$ cat src/rtl/fb_port_arbiter_pkg.sv
// Shared definitions for the frame-buffer port arbiter.
//   arb_state_e : port-owner encodings (ST_IDLE / ST_READ / ST_WRITE)
//   RD_LATENCY  : posX/posY -> pixel_out latency, in clocks
//   DEF_*       : default pixel/address widths and image size. The capture
//                 and VGA top levels use the same values.
package fb_port_arbiter_pkg;

    typedef enum logic [1:0] {
        ST_IDLE  = 2'd0,
        ST_READ  = 2'd1,
        ST_WRITE = 2'd2
    } arb_state_e;

    localparam int RD_LATENCY = 2;

    localparam int DEF_DW    = 12;
    localparam int DEF_AW    = 15;
    localparam int DEF_IMG_W = 160;
    localparam int DEF_IMG_H = 120;

endpackage

$ cat src/rtl/fb_wr_fifo.sv
// Synchronous write-request FIFO for the frame-buffer arbiter.
//   clk, rst        : clock, asynchronous active-high reset (empties the FIFO)
//   push, push_data : write an entry. Ignored while full, with no bypass.
//   pop             : discard the head entry. Ignored while empty.
//   head            : current head entry (valid when !empty)
//   full, empty     : status flags, decoded from (FIFO_AW+1)-bit pointers
module fb_wr_fifo #(
    parameter int W       = 27,
    parameter int FIFO_AW = 4
) (
    input  logic         clk,
    input  logic         rst,
    input  logic         push,
    input  logic [W-1:0] push_data,
    input  logic         pop,
    output logic [W-1:0] head,
    output logic         full,
    output logic         empty
);
    localparam int DEPTH = 1 << FIFO_AW;

    logic [W-1:0]     mem_q [DEPTH];
    logic [FIFO_AW:0] wr_ptr_q, wr_ptr_d;
    logic [FIFO_AW:0] rd_ptr_q, rd_ptr_d;
    logic             do_push, do_pop;

    // The pointers carry an extra wrap bit. Equal low bits with a different
    // wrap bit means full. Equal pointers means empty.
    assign empty = (wr_ptr_q == rd_ptr_q);
    assign full  = (wr_ptr_q[FIFO_AW] != rd_ptr_q[FIFO_AW]) &&
                   (wr_ptr_q[FIFO_AW-1:0] == rd_ptr_q[FIFO_AW-1:0]);

    assign do_push = push && !full;
    assign do_pop  = pop && !empty;
    assign head    = mem_q[rd_ptr_q[FIFO_AW-1:0]];

    always_comb begin
        wr_ptr_d = wr_ptr_q + (FIFO_AW+1)'(do_push);
        rd_ptr_d = rd_ptr_q + (FIFO_AW+1)'(do_pop);
    end

    always_ff @(posedge clk or posedge rst) begin
        if (rst) begin
            wr_ptr_q <= '0;
            rd_ptr_q <= '0;
        end else begin
            wr_ptr_q <= wr_ptr_d;
            rd_ptr_q <= rd_ptr_d;
        end
    end

    // Storage has no reset. After reset the pointers mark every entry as stale.
    always_ff @(posedge clk) begin
        if (do_push) mem_q[wr_ptr_q[FIFO_AW-1:0]] <= push_data;
    end

endmodule

$ cat src/rtl/fb_port_arbiter.sv
// Single-port frame-buffer arbiter. Display read-out and capture writes share
// one port.
// The display owns the port inside the image window. Capture writes wait in a
// FIFO and drain to the RAM whenever the display does not need the port.
//   clk, rst          : pixel clock; asynchronous active-high reset
//   posX, posY        : next pixel position from the VGA timing generator
//   pixel_out         : pixel to the VGA datapath, RD_LATENCY clocks after posX/posY
//   wr_valid/wr_ready : capture write handshake; carries wr_addr / wr_data
//   mem_addr/we/wdata : registered RAM controls
//   mem_rdata         : RAM read data, one clock after mem_addr
//   stall_cnt         : present only when FB_ARB_STATS_EN is defined. Counts
//                       cycles where a capture write was refused. Saturates,
//                       and clears at frame start (0,0).
module fb_port_arbiter
    import fb_port_arbiter_pkg::*;
#(
    parameter int          DW       = DEF_DW,
    parameter int          AW       = DEF_AW,
    parameter int          IMG_W    = DEF_IMG_W,
    parameter int          IMG_H    = DEF_IMG_H,
    parameter int          FIFO_AW  = 4,
    parameter logic [DW-1:0] BG_COLOR = '0
) (
    input  logic          clk,
    input  logic          rst,
    input  logic [9:0]    posX,
    input  logic [9:0]    posY,
    output logic [DW-1:0] pixel_out,
    input  logic          wr_valid,
    output logic          wr_ready,
    input  logic [AW-1:0] wr_addr,
    input  logic [DW-1:0] wr_data,
    output logic [AW-1:0] mem_addr,
    output logic          mem_we,
    output logic [DW-1:0] mem_wdata,
`ifdef FB_ARB_STATS_EN
    output logic [15:0]   stall_cnt,
`endif
    input  logic [DW-1:0] mem_rdata
);
    localparam logic [9:0]  IMG_W_L = 10'(IMG_W);
    localparam logic [9:0]  IMG_H_L = 10'(IMG_H);
    localparam logic [AW:0] NPIX    = (AW+1)'(IMG_W * IMG_H);

    // ---------------- write FIFO ----------------
    logic             fifo_full, fifo_empty, push, pop;
    logic [AW+DW-1:0] head;
    logic [AW-1:0]    head_addr;
    logic [DW-1:0]    head_data;

    assign wr_ready = !fifo_full;
    assign push     = wr_valid && wr_ready;
    assign {head_addr, head_data} = head;

    fb_wr_fifo #(.W(AW+DW), .FIFO_AW(FIFO_AW)) u_fifo (
        .clk       (clk),
        .rst       (rst),
        .push      (push),
        .push_data ({wr_addr, wr_data}),
        .pop       (pop),
        .head      (head),
        .full      (fifo_full),
        .empty     (fifo_empty)
    );

    // ---------------- port owner ----------------
    logic        in_img;
    logic [19:0] rd_full;
    logic [AW-1:0] rd_addr;
    arb_state_e  state;

    assign in_img  = (posX < IMG_W_L) && (posY < IMG_H_L);
    assign rd_full = ({10'd0, posY} * 20'(IMG_W)) + {10'd0, posX};
    assign rd_addr = AW'(rd_full);

    // The owner is decided from the current inputs in every cycle. The port
    // controls below are the registered result. Entering the window
    // therefore stops the drain in that same cycle.
    always_comb begin
        state = ST_IDLE;
        if (in_img)           state = ST_READ;
        else if (!fifo_empty) state = ST_WRITE;
    end

    assign pop = (state == ST_WRITE);

    logic [AW-1:0] mem_addr_q, mem_addr_d;
    logic          mem_we_q, mem_we_d;
    logic [DW-1:0] mem_wdata_q, mem_wdata_d;

    always_comb begin
        mem_addr_d  = mem_addr_q;
        mem_wdata_d = mem_wdata_q;
        mem_we_d    = 1'b0;
        case (state)
            ST_READ: mem_addr_d = rd_addr;
            ST_WRITE: begin
                mem_addr_d  = head_addr;
                mem_wdata_d = head_data;
                // An entry whose address is outside the image is still popped,
                // but it never reaches the RAM.
                mem_we_d    = ({1'b0, head_addr} < NPIX);
            end
            default: ;
        endcase
    end

    // ---------------- read-latency pipe ----------------
    // img_pipe carries in_img alongside the RAM access. vld_pipe holds
    // pixel_out at 0 until a post-reset access has reached the end of the pipe.
    logic [RD_LATENCY-1:0] img_pipe_q, img_pipe_d;
    logic [RD_LATENCY-1:0] vld_pipe_q, vld_pipe_d;

    always_comb begin
        img_pipe_d = {img_pipe_q[RD_LATENCY-2:0], in_img};
        vld_pipe_d = {vld_pipe_q[RD_LATENCY-2:0], 1'b1};
    end

    always_comb begin
        pixel_out = '0;
        if (vld_pipe_q[RD_LATENCY-1])
            pixel_out = img_pipe_q[RD_LATENCY-1] ? mem_rdata : BG_COLOR;
    end

    always_ff @(posedge clk or posedge rst) begin
        if (rst) begin
            mem_addr_q  <= '0;
            mem_we_q    <= 1'b0;
            mem_wdata_q <= '0;
            img_pipe_q  <= '0;
            vld_pipe_q  <= '0;
        end else begin
            mem_addr_q  <= mem_addr_d;
            mem_we_q    <= mem_we_d;
            mem_wdata_q <= mem_wdata_d;
            img_pipe_q  <= img_pipe_d;
            vld_pipe_q  <= vld_pipe_d;
        end
    end

    assign mem_addr  = mem_addr_q;
    assign mem_we    = mem_we_q;
    assign mem_wdata = mem_wdata_q;

`ifdef FB_ARB_STATS_EN
    // ---------------- stall statistics ----------------
    logic [15:0] stall_cnt_q, stall_cnt_d;

    always_comb begin
        stall_cnt_d = stall_cnt_q;
        if (posX == 10'd0 && posY == 10'd0)
            stall_cnt_d = '0;
        else if (wr_valid && !wr_ready && stall_cnt_q != 16'hFFFF)
            stall_cnt_d = stall_cnt_q + 16'd1;
    end

    always_ff @(posedge clk or posedge rst) begin
        if (rst) stall_cnt_q <= '0;
        else     stall_cnt_q <= stall_cnt_d;
    end

    assign stall_cnt = stall_cnt_q;
`endif

endmodule

$ cat config.mk
export PLATFORM = ihp-sg13g2
export DESIGN_NAME = fb_port_arbiter
export DESIGN_NICKNAME = d
export VERILOG_FILES = /design/src/rtl/fb_port_arbiter_pkg.sv /design/src/rtl/fb_wr_fifo.sv /design/src/rtl/fb_port_arbiter.sv
export SDC_FILE = /design/constraint.sdc
export NUM_CORES = 1
export LEC_CHECK = 0
export BUFFER_PORTS_ARGS = -buffer_cell sg13g2_buf_4
export CAP_MARGIN = 10
export CORE_MARGIN = 20
export CORE_UTILIZATION = 55
export DETAILED_ROUTE_END_ITERATION = 10
export PLACE_DENSITY = 0.72
export SKIP_LAST_GASP = 1
export SYNTH_ARGS = -nofsm -noshare
export SYNTH_HDL_FRONTEND = slang
export SYNTH_HIERARCHICAL = 1
export SYNTH_SLANG_ARGS = --single-unit
export TNS_END_PERCENT = 30
$ cat constraint.sdc
create_clock -name clk -period 4.5 [get_ports clk]
set_input_delay 0.9 -clock clk [delete_from_list [all_inputs] [get_ports clk]]
set_output_delay 0.9 -clock clk [all_outputs]
set_load 0.1 [all_outputs]
==> results of run 1 <==
[placed cells by master (no fill, tap or decap), types with 14 or more instances in the layout]
| cell type | count |
|---|---|
| buf_16 | 82 |
| xnor2_1 | 28 |
| dfrbpq_1 | 474 |
| mux2_1 | 376 |
| buf_4 | 102 |
| a21oi_1 | 51 |
| mux4_1 | 101 |
| or2_1 | 14 |
| tiehi | 433 |
| buf_1 | 194 |
| nand2_1 | 148 |
| inv_1 | 14 |
| and2_1 | 23 |
| nor2b_1 | 24 |
| nand2b_1 | 49 |
| o21ai_1 | 170 |
| nor2_1 | 37 |
[critical path, cell delays in order (launching register included)]
cell and delay (ns):
dfrbpq_1 0.29, xnor2_1 0.15, nand4_1 0.37, nand2b_2 0.29, inv_8 0.06, nor2b_1 0.06, buf_1 0.16, nand2b_1 0.11
or4_2 0.16, buf_1 0.21, buf_1 0.23, buf_1 0.31, mux2_1 0.23
[power groups by stage]
stage	Clock, mW	Combinational [mW]	Sequential, mW
floorplan	0	4.14	9.31
detailed placement	0	5.45	9.22
CTS	3.95	5.48	9.18
finish	3.93	5.46	9.17
global placement	0	5.35	9.16
global route	4.09	5.88	9.32
[sequential cells by signal, indices dropped and copies added (netlist names)]
register	cells
mem_we	1
vld_pipe_q	2
mem_addr	15
u_fifo/mem_q	432
u_fifo/rd_ptr_q	5
mem_wdata	12
img_pipe_q	2
u_fifo/wr_ptr_q	5
[logic make-up (layout without fill, tap and decap cells)]
family                    count (synthesis)  after routing  share of synthesized area
and+or+nand+nor                         356            356                     0.0710
buffers and inverters                   212            396                     0.0741
xor gates and xnor gates                 37             37                     0.0125
AOI/OAI and AO/OA                       242            242                     0.0527
other                                     2            433                   0.000338
muxes                                   478            478                      0.249
DFF                                     474            474                      0.541
[layer usage]
layer   wire length [microns]  global-route usage  vias to the layer above
Metal3                  35900               0.165                      276
Metal4                   2070             0.00246                        6
Metal5                     22                   0                        -
Metal1                      -                   -                     7671
Metal2                  41000               0.240                     6900
[final cells by class]
cell class              count  area [sq um]
fillers                  3455         27300
tie cells                 433          3140
multi-input cells        1113         16500
repair buffers            298          2910
clock buffers              82          3720
flip-flops and latches    474         23200
inverters                  16           102
[per-stage QoR]
stage | instance area (sq um) | power [mW] | cells | worst slack, ns
2_1_floorplan | 46100 | 13.5 | 2232 | 2.36
5_1_grt | 49600 | 19.3 | 2416 | 1.62
4_1_cts | 49600 | 18.6 | 2416 | 1.81
6_report | 49600 | 18.6 | 2416 | 1.75
3_5_place_dp | 45900 | 14.7 | 2334 | 1.73
3_3_place_gp | 45900 | 14.5 | 2334 | 1.78
[how the worst max path moves through the flow]
stage | from | to | depth (start not counted)
6_report | u_fifo/rd_ptr_q[3] | u_fifo/mem_q[1][10] | 12
5_1_grt | u_fifo/rd_ptr_q[0] | u_fifo/mem_q[1][16] | 12
4_1_cts | u_fifo/rd_ptr_q[3] | u_fifo/mem_q[1][9] | 12
3_5_place_dp | wr_valid | u_fifo/mem_q[3][17] | 7
3_3_place_gp | wr_valid | u_fifo/mem_q[12][11] | 8
2_1_floorplan | mem_rdata[0] | pixel_out[0] | 1
==> metrics.log, run 1 <==
[metrics] post-synthesis sequential area ratio: 0.541
[metrics] highest fanout seen on the critical path: 8
[metrics] global-route usage over all layers: 0.0999
[metrics] Final Critical Period: 2.75 ns
[metrics] area of the die: 0.102 sq mm
[metrics] outcome: complete, but fails checks
[metrics] endpoint with the worst hold slack: vld_pipe_q[1]
[metrics] final cycle utilization of the critical path: 0.611
[metrics] ranking of synthesized cells by instance count: 474 x dfrbpq_1, 376 x mux2_1, 170 x o21ai_1
[metrics] Min Hold Slack: 0.192 ns
[metrics] well-tap cell count: 0
[metrics] cell count after synthesis: 1801
[metrics] clock latency of the later-clocked register in the worst-skew pair: 0.32 ns
[metrics] Initial DRC Count: 675
[metrics] maximum number of pins on one net before global-route repair: 17
[metrics] endpoint type of the worst setup path: flop
[metrics] Max Clock Freq: 364 MHz
[metrics] Residual DRC: 0
[metrics] CTS sink cnt: 474
[metrics] vias: 14900
[metrics] initial antenna violation count: 0
[metrics] number of buffers created by CTS: 77
[metrics] required time at the endpoint of the critical path: 4.69 ns
[metrics] aggregate routed wire length: 79000 microns
[metrics] number of buffers added on ports: 102
[metrics] utilization after layout: 0.645
[metrics] number of detailed-route iterations in the first pass: 4
[metrics] Die Width: 319 microns
[metrics] clock tree from TritonCTS: built
[metrics] CP startpoint kind: flop
[metrics] power per standard cell area: 374 mW/mm^2
[metrics] total count of max-transition violations in the final report: 0
[metrics] last weighted congestion value of the routability-driven placer: 0.512
[metrics] violated checks: fanout limit
[metrics] worst max-slew margin expressed relative to the limit: 0.666
[metrics] global-route wire length before repair: 119000 microns
[metrics] I/O pin cnt: 103
[metrics] count of unique library cells instantiated by Yosys: 42
[metrics] number of max-fanout violations in the final report: 1
[metrics] half-perimeter wire length after detailed placement: 58700 microns
[metrics] launching point of the worst reg2reg path: u_fifo/rd_ptr_q[3]
[metrics] cells taking the most area after synthesis: dfrbpq_1 54%, mux2_1 16%, mux4_1 9.0%, o21ai_1 3.6%, buf_16 3.2%
[metrics] actual transition at the worst max-transition pin: 0.836 ns
[metrics] post-synthesis instance area: 0.0430 sq mm
[metrics] Layout Area Growth over Synthesis: 15.5%
[metrics] design internal power: 14.0 mW
[metrics] critical path data arrival time: 2.94 ns
[metrics] total congestion overflow: 0
[metrics] synthesized area per cell: 23.9 sq um
[metrics] buffers from clock root to sink, at most: 3
[metrics] relative contribution of sequential cells to total power: 0.494
[metrics] depth of the worst hold-timing path: 0
[metrics] worst hold start: vld_pipe_q[0]
[metrics] Worst Reg2Reg Path Length in Cells: 12
[metrics] Die Y-Extent: 319 microns
[metrics] average wire length per cell after detail routing: 32.7 microns
[metrics] # rows: 73
[metrics] proportion of layout cells with a drive suffix above 1: 0.0853
[metrics] unrepaired setup endpoints after global routing: false
[metrics] portion of total power attributed to combinational logic: 0.294
[metrics] number of vias per cell: 6.15
[metrics] post-cts sizing count: 0
[metrics] number of synthesized register bits: 474
[metrics] path class of the lowest-slack min-delay path: reg2reg
[metrics] cell type with the highest aggregate area in the netlist: dfrbpq_1
[metrics] worst reg-to-reg setup slack: 1.75 ns
[metrics] clock share of power: 0.211
[metrics] level count of the clock H-tree: 4
[metrics] aggregate negative setup slack: 0 ns
[metrics] YS warnings: 4
[metrics] total net switching power: 4.57 mW
[metrics] Clock Tree Root: buf_16
[metrics] switching portion of total power: 0.246
[metrics] primary flip-flop cell chosen by synthesis mapping: dfrbpq_1
[metrics] diodes inserted: 0
[metrics] IR drop worst, VDD: 0.0111 V
[metrics] count of antenna-violating nets left after detailed routing: 0
[metrics] via count of the first global-routing pass: 15800
[metrics] post-CTS setup buffer count: 0
[metrics] number of nets in the final layout: 2475
[metrics] cell with the most instances after synthesis: dfrbpq_1
[metrics] Crit Path Category: reg2reg
[metrics] largest clock skew in the final design: 0.00823 ns
[metrics] Final Hold Fails: 0
[metrics] hold_buf cts: 0
[metrics] number of failing setup endpoints in the final timing report: 0
[metrics] area fraction of the dominant cell type after synthesis: 0.541
[metrics] core footprint: 0.0770 sq mm
[metrics] register clock-pin slew on the reported worst setup and hold paths: 0.02 ns
[metrics] Max Cap Violations: 0
[metrics] Pleak: 2090 nW
[metrics] starting density of the core: 0.558
[metrics] Critical R2R Capture: u_fifo/mem_q[1][10]
No activity file was read; power rests on OpenSTA's default activity.
==> run 2, diff against run 1 <==
- ABC_AREA: default -> 1
- PLACE_DENSITY: 0.72 -> 0.75
- clock period: 4.5 -> 2.4 ns (I/O delays scaled with it)
==> run 2 against run 1 <==
Effect of this change:
- the flow still finishes with violations (fanout limit)
- final area up 2.4%
- hold slack better by 0.0010 ns
- non-clock buffer count up 157
- register-to-register slack worse by 1.4 ns
- sequential cell count unchanged
- worst setup slack worse by 1.4 ns
- largest power group unchanged
- highest routed layer unchanged
==> metrics.log, run 2 <==
[metrics] Max Cap Violations: 0 (unchanged)
[metrics] CTS sink cnt: 474 (unchanged)
[metrics] Clock Tree Root: buf_16
[metrics] worst path cell trace: xnor2_1 > nand2_1 > nor2_2 > nand2_2 > inv_1 > nor2b_1 > nand3b_1 > nor2_2 > nand2_1 > buf_4 > buf_1 > o21ai_1
[metrics] global-route usage over all layers: 0.118 (+0.0179)
[metrics] number of synthesized register bits: 474 (unchanged)
[metrics] post-synthesis sequential area ratio: 0.546 (+0.00582)
[metrics] Initial DRC Count: 1240 (+84%)
[metrics] cell with the most instances after synthesis: o21ai_1
[metrics] vias: 20300 (+37%)
[metrics] YS warnings: 4 (unchanged)
[metrics] power per standard cell area: 669 mW/mm^2 (+79%)
[metrics] initial antenna violation count: 0 (unchanged)
[metrics] Die Width: 318 microns (-0.47%)
[metrics] worst max-slew margin expressed relative to the limit: 0.852 (+0.185)
[metrics] critical path data arrival time: 2.26 ns (-0.68 ns)
[metrics] Residual DRC: 0 (unchanged)
[metrics] dpl cells: 3338 (+43%)
[metrics] Layout Area Growth over Synthesis: 19.6%
[metrics] filler instances: 3624 (+4.9%)
[metrics] utilization after layout: 0.673 (+0.0284)
[metrics] highest fanout seen on the critical path: 8 (unchanged)
[metrics] hold_buf cts: 0 (unchanged)
[metrics] path class of the lowest-slack min-delay path: reg2reg
[metrics] count of antenna-violating nets left after detailed routing: 0 (unchanged)
[metrics] average wire length per cell after detail routing: 26.9 microns (-18%)
[metrics] last weighted congestion value of the routability-driven placer: 0.550 (+7.3%)
[metrics] post-cts sizing count: 0 (unchanged)
[metrics] number of vias per cell: 5.94 (-3.4%)
[metrics] unrepaired setup endpoints after global routing: false
[metrics] count of unique library cells instantiated by Yosys: 32 (-24%)
[metrics] core footprint: 0.0755 sq mm (-1.9%)
[metrics] cell type with the highest aggregate area in the netlist: dfrbpq_1
[metrics] Pleak: 1870 nW (-10%)
[metrics] endpoint type of the worst setup path: flop
[metrics] Die Y-Extent: 318 microns (-0.47%)
[metrics] Crit Path Category: reg2reg
[metrics] Max Clock Freq: 481 MHz (+32%)
[metrics] IR drop worst, VDD: 0.0167 V (+51%)
[metrics] maximum cell stage delay along the critical path: 0.31 ns (-0.06 ns)
[metrics] cell count after synthesis: 2678 (+49%)
[metrics] proportion of layout cells with a drive suffix above 1: 0.0778 (-0.00749)
[metrics] via count of the first global-routing pass: 20200 (+28%)
[metrics] area fraction of the dominant cell type after synthesis: 0.546 (+0.00582)
[metrics] I/O pin cnt: 103 (unchanged)
[metrics] number of failing setup endpoints in the final timing report: 0 (unchanged)
[metrics] largest clock skew in the final design: 0.0109 ns (+0.00264 ns)
[metrics] number of buffers added on ports: 102 (unchanged)
[metrics] synthesized area per cell: 15.9 sq um (-33%)
[metrics] starting density of the core: 0.563 (+0.00464)
[metrics] maximum number of pins on one net before global-route repair: 17 (unchanged)
[metrics] standard cell with the maximum stage delay on the critical path: dfrbpq_1
[metrics] post-CTS setup buffer count: 0 (unchanged)
[metrics] number of buffers created by CTS: 77 (unchanged)
[metrics] number of max-fanout violations in the final report: 1 (unchanged)
[metrics] CP delay by family, top: simple AND/OR/NAND/NOR gates
[metrics] Final Critical Period: 2.08 ns (-0.667 ns)
[metrics] leading cell type in the layout, fill and taps excluded: o21ai_1
[metrics] buffers from clock root to sink, at most: 3 (unchanged)
[metrics] diodes inserted: 0 (unchanged)
[metrics] CP startpoint kind: flop
[metrics] number of detailed-route iterations in the first pass: 5 (+1)
[metrics] number of nets in the final layout: 3479 (+41%)
[metrics] register clock-pin slew on the reported worst setup and hold paths: 0.03 ns (about the same)
[metrics] max reg flops: 432 (unchanged)
[metrics] number of standard cells in the layout, taps in and fillers out: 3420 (+42%)
[metrics] ranking of synthesized cells by instance count: 599 x o21ai_1, 577 x nand2_1, 474 x dfrbpq_1
[metrics] outcome: complete, but fails checks
[metrics] clock latency of the later-clocked register in the worst-skew pair: 0.32 ns (about the same)
[metrics] cells taking the most area after synthesis: dfrbpq_1 55%, o21ai_1 13%, nand2_1 9.9%, nand3_1 4.6%, a21oi_1 3.4%
[metrics] well-tap cell count: 0 (unchanged)
[metrics] area of the die: 0.101 sq mm (-0.93%)
[metrics] final cycle utilization of the critical path: 0.867 (+0.256)
[metrics] post-synthesis instance area: 0.0425 sq mm (-1.1%)
[metrics] required time at the endpoint of the critical path: 2.58 ns (-2.11 ns)
[metrics] aggregate routed wire length: 92100 microns (+17%)
[metrics] half-perimeter wire length after detailed placement: 70000 microns (+19%)
[metrics] level count of the clock H-tree: 4 (unchanged)
[metrics] aggregate negative setup slack: 0 ns (unchanged)
[metrics] global-route wire length before repair: 142000 microns (+19%)
[metrics] actual transition at the worst max-transition pin: 0.371 ns (-0.465 ns)
[metrics] total count of max-transition violations in the final report: 0 (unchanged)
[metrics] primary flip-flop cell chosen by synthesis mapping: dfrbpq_1
[metrics] Final Hold Fails: 0 (unchanged)
[metrics] # rows: 72 (-1.4%)
[metrics] violated checks: fanout limit
[metrics] clock tree from TritonCTS: built
[metrics] count of buffer and inverter cells on the critical path: 3 (-2)
[metrics] total congestion overflow: 0 (unchanged)
[metrics] highest-count cells in the layout ignoring fill and taps: 599 x o21ai_1, 577 x nand2_1, 474 x dfrbpq_1
## run 2: area by class of cell
type / instances / area, sq um / share of cell area
repair buffers: 455 / 4240 / 0.0834
flip-flops and latches: 474 / 23200 / 0.457
tie cells: 433 / 3140 / 0.0618
multi-input cells: 1770 / 15400 / 0.303
clock buffers: 82 / 3720 / 0.0732
inverters: 206 / 1130 / 0.0222
## run 2: through the flow
stage	hold slack [ns]	instance area (sq um)	worst slack, ns	power (mW)
2_1_floorplan	0.184	45600	0.621	23.4
3_3_place_gp	0.186	47100	0.398	26.1
3_5_place_dp	0.188	47100	0.333	26.5
4_1_cts	0.193	50800	0.361	33.9
5_1_grt	0.194	50800	0.158	35.6
6_report	0.193	50800	0.319	34.0
## run 2: cell families (layout without fill, tap and decap cells)
logic type	count (synthesis)	count (layout)	synth area share
and+or+nand+nor	941	941	0.177
AOI/OAI and AO/OA	783	783	0.168
DFF	474	474	0.546
buffers and inverters	432	743	0.0911
xor gates and xnor gates	34	34	0.0116
muxes	12	12	0.00512
other	2	433	0.000342
## run 2: worst reg2reg max path, delay by kind of cell (launching register included)
| kind | cells | stage delay (ns) |
|---|---|---|
| compound gates | 1 | 0.13 |
| xor+xnor | 1 | 0.12 |
| buf+inv | 3 | 0.45 |
| flops | 1 | 0.31 |
| simple gates | 7 | 0.94 |
## run 2: final timing paths
kind | from | endpoint | slack (ns) | cells after the start
worst max-delay path | u_fifo/rd_ptr_q[2] | u_fifo/mem_q[6][23] | 0.32 | 12
worst min register to register | img_pipe_q[0] | img_pipe_q[1] | 0.19 | 0
worst min-delay path | img_pipe_q[0] | img_pipe_q[1] | 0.19 | 0
max in group asynchronous | rst | mem_wdata[6] | 1.34 | 4
min in group asynchronous | rst | u_fifo/wr_ptr_q[1] | 0.44 | 2
worst max register to register | u_fifo/rd_ptr_q[2] | u_fifo/mem_q[6][23] | 0.32 | 12
## run 2: per-layer routing
| metal | part of all wire | wire, microns | global-route usage |
|---|---|---|---|
| Metal5 | 0.00026 | 24 | 0 |
| Metal4 | 0.052 | 4790 | 0.00363 |
| Metal3 | 0.44 | 40900 | 0.190 |
| Metal2 | 0.50 | 46400 | 0.288 |
## run 2: power by group
group,switching [mW],total [mW],internal [mW]
clock network,2.42,7.38,4.96
registers,1.27,16.8,15.6
logic,6.41,9.77,3.37
==> run 3, diff against run 2 <==
- CORE_MARGIN: 20 -> default
==> run 3 against run 2 <==
Effect of this change:
- the flow still finishes with violations (fanout limit)
- worst setup slack got worse by 0.087 ns
- non-clock buffer count decreased by 7
- first-iteration DRC count is 15% higher
- clock power hardly changed
- sequential cell count is the same
- sequential power is essentially flat
- combinational power fell by 1%
- total power is 0.33% lower
- largest cell class unchanged
==> metrics.log, run 3 (synthesized netlist as in run 2, its figures left out) <==
[metrics] number of buffers added on ports: 102 (unchanged)
[metrics] Min Hold Slack: 0.190 ns (-0.00228 ns)
[metrics] total congestion overflow: 0 (unchanged)
[metrics] number of nets in the final layout: 3472 (-0.20%)
[metrics] hold_buf cts: 0 (unchanged)
[metrics] total count of max-transition violations in the final report: 0 (unchanged)
[metrics] number of max-fanout violations in the final report: 1 (unchanged)
[metrics] average wire length per cell after detail routing: 26.5 microns (-1.5%)
[metrics] starting density of the core: 0.555 (-0.00771)
[metrics] Die Y-Extent: 313 microns (-1.6%)
[metrics] total net switching power: 10.0 mW (-0.78%)
[metrics] CP delay by family, top: simple AND/OR/NAND/NOR gates
[metrics] aggregate routed wire length: 90500 microns (-1.7%)
[metrics] core footprint: 0.0766 sq mm (+1.4%)
[metrics] half-perimeter wire length after detailed placement: 68500 microns (-2.2%)
[metrics] critical path data arrival time: 2.35 ns (+0.09 ns)
[metrics] Initial DRC Count: 1421 (+15%)
[metrics] power per standard cell area: 668 mW/mm^2 (about the same)
[metrics] register clock-pin slew on the reported worst setup and hold paths: 0.02 ns (about the same)
[metrics] diodes inserted: 0 (unchanged)
[metrics] # rows: 73 (+1.4%)
[metrics] Clock Tree Root: buf_16
[metrics] post-CTS setup buffer count: 0 (unchanged)
[metrics] clock share of power: 0.217 (about the same)
[metrics] initial antenna violation count: 0 (unchanged)
[metrics] count of buffer and inverter cells on the critical path: 3 (unchanged)
[metrics] leading cell type in the layout, fill and taps excluded: o21ai_1
[metrics] count of antenna-violating nets left after detailed routing: 0 (unchanged)
[metrics] number of detailed-route iterations in the first pass: 5 (unchanged)
[metrics] maximum cell stage delay along the critical path: 0.40 ns (+0.09 ns)
[metrics] number of buffers created by CTS: 77 (unchanged)
[metrics] Post-Place Worst Slack: 0.295 ns (-0.0373 ns)
[metrics] violated checks: fanout limit
[metrics] max reg flops: 432 (unchanged)
[metrics] Crit Path Category: reg2reg
[metrics] required time at the endpoint of the critical path: 2.58 ns (about the same)
[metrics] unrepaired setup endpoints after global routing: false
[metrics] path class of the lowest-slack min-delay path: reg2reg
[metrics] highest fanout seen on the critical path: 8 (unchanged)
[metrics] Pleak: 1940 nW (+3.6%)
[metrics] CTS sink cnt: 474 (unchanged)
[metrics] Final Worst Setup Slack: 0.232 ns (-0.0873 ns)
[metrics] Die Width: 313 microns (-1.6%)
[metrics] IR drop worst, VDD: 0.0194 V (+16%)
[metrics] number of failing setup endpoints in the final timing report: 0 (unchanged)
[metrics] design internal power: 23.9 mW (-0.14%)
[metrics] largest clock skew in the final design: 0.00523 ns (-0.00564 ns)
[metrics] Max Cap Violations: 0 (unchanged)
[metrics] clock tree from TritonCTS: built
[metrics] worst max-slew margin expressed relative to the limit: 0.817 (-0.0348)
[metrics] endpoint type of the worst setup path: flop
[metrics] I/O pin cnt: 103 (unchanged)
[metrics] relative contribution of sequential cells to total power: 0.498 (+0.003)
[metrics] highest-count cells in the layout ignoring fill and taps: 599 x o21ai_1, 577 x nand2_1, 474 x dfrbpq_1
[metrics] standard cell with the maximum stage delay on the critical path: nand2_1
[metrics] maximum number of pins on one net before global-route repair: 17 (unchanged)
[metrics] portion of total power attributed to combinational logic: 0.285 (-0.002)
[metrics] level count of the clock H-tree: 4 (unchanged)
[metrics] proportion of layout cells with a drive suffix above 1: 0.0744 (-0.00336)
[metrics] last weighted congestion value of the routability-driven placer: 0.480 (-13%)
[metrics] vias: 20300 (-0.31%)
[metrics] worst path cell trace: xnor2_1 > nand2_2 > nor2_2 > nand2_2 > inv_1 > nor2b_1 > nand3b_1 > nor2_2 > nand2_1 > buf_2 > buf_2 > o21ai_1
[metrics] switching portion of total power: 0.296 (-0.00133)
[metrics] aggregate negative setup slack: 0 ns (unchanged)
[metrics] final cycle utilization of the critical path: 0.903 (+0.0364)
[metrics] global-route wire length before repair: 138000 microns (-2.8%)
[metrics] post-cts sizing count: 0 (unchanged)
[metrics] CP startpoint kind: flop
[metrics] Residual DRC: 0 (unchanged)
[metrics] global-route usage over all layers: 0.119 (+0.00101)
[metrics] area of the die: 0.0980 sq mm (-3.1%)
[metrics] via count of the first global-routing pass: 19800 (-2.0%)
[metrics] utilization after layout: 0.662 (-0.0109)
[metrics] Layout Area Growth over Synthesis: 19.3%
[metrics] clock latency of the later-clocked register in the worst-skew pair: 0.32 ns (about the same)
[metrics] buffers from clock root to sink, at most: 3 (unchanged)
[metrics] Max Clock Freq: 461 MHz (-4.0%)
[metrics] Final Hold Fails: 0 (unchanged)
[metrics] well-tap cell count: 0 (unchanged)
[metrics] outcome: complete, but fails checks
[metrics] filler instances: 3722 (+2.7%)
[metrics] number of vias per cell: 5.93 (-0.11%)
[metrics] Final Critical Period: 2.17 ns (+0.0873 ns)
[metrics] actual transition at the worst max-transition pin: 0.459 ns (+0.0872 ns)
run 3: layout make-up:
cell class,count,area (sq um),area share
Clock buffer,82,3720,0.0733
Inverter,206,1130,0.0222
Multi-Input combinational cell,1770,15400,0.304
Sequential cell,474,23200,0.458
Tie cell,433,3140,0.0620
Timing Repair Buffer,448,4110,0.0811
run 3: final timing paths:
kind                                          from                   end  slack, ns  cells past startpoint
worst max-delay path            u_fifo/rd_ptr_q[0]  u_fifo/mem_q[12][19]       0.23                     12
min in group asynchronous                      rst    u_fifo/wr_ptr_q[0]       0.43                      2
max in group asynchronous                      rst           mem_addr[5]       1.25                      4
worst min-delay path                 img_pipe_q[0]         img_pipe_q[1]       0.19                      0
worst min register to register       img_pipe_q[0]         img_pipe_q[1]       0.19                      0
worst max register to register  u_fifo/rd_ptr_q[0]  u_fifo/mem_q[12][19]       0.23                     12
run 3: power by group through the flow:
stage	Clock (mW)	Sequential [mW]	Combinational [mW]
detailed placement	0	16.9	9.40
global route	7.66	17.1	10.7
floorplan	0	17.2	6.19
global placement	0	16.8	9.09
finish	7.37	16.9	9.65
CTS	7.38	16.9	9.52
run 3: worst reg2reg max path, stage delays in order (launching register included):
cell	delay, ns
dfrbpq_1	0.32
xnor2_1	0.14
nand2_2	0.05
nor2_2	0.04
nand2_2	0.05
inv_1	0.06
nor2b_1	0.12
nand3b_1	0.19
nor2_2	0.13
nand2_1	0.40
buf_2	0.24
buf_2	0.17
o21ai_1	0.12
run 3: metal layers:
layer / wire [microns] / track usage / up-vias / share of wire
Metal1: - / - / 10200 / -
Metal2: 46300 / 0.291 / 9319 / 0.51
Metal3: 39400 / 0.187 / 683 / 0.43
Metal4: 4820 / 0.00836 / 11 / 0.053
Metal5: 38 / 0 / - / 0.00042
run 3: stage by stage:
step	instances	power, mW	instance area (sq um)
after floorplan	3109	23.4	45600
after global placement	3331	25.9	47000
after detailed placement	3331	26.3	47000
after CTS	3413	33.8	50700
after global routing	3413	35.5	50700
final	3413	33.9	50700
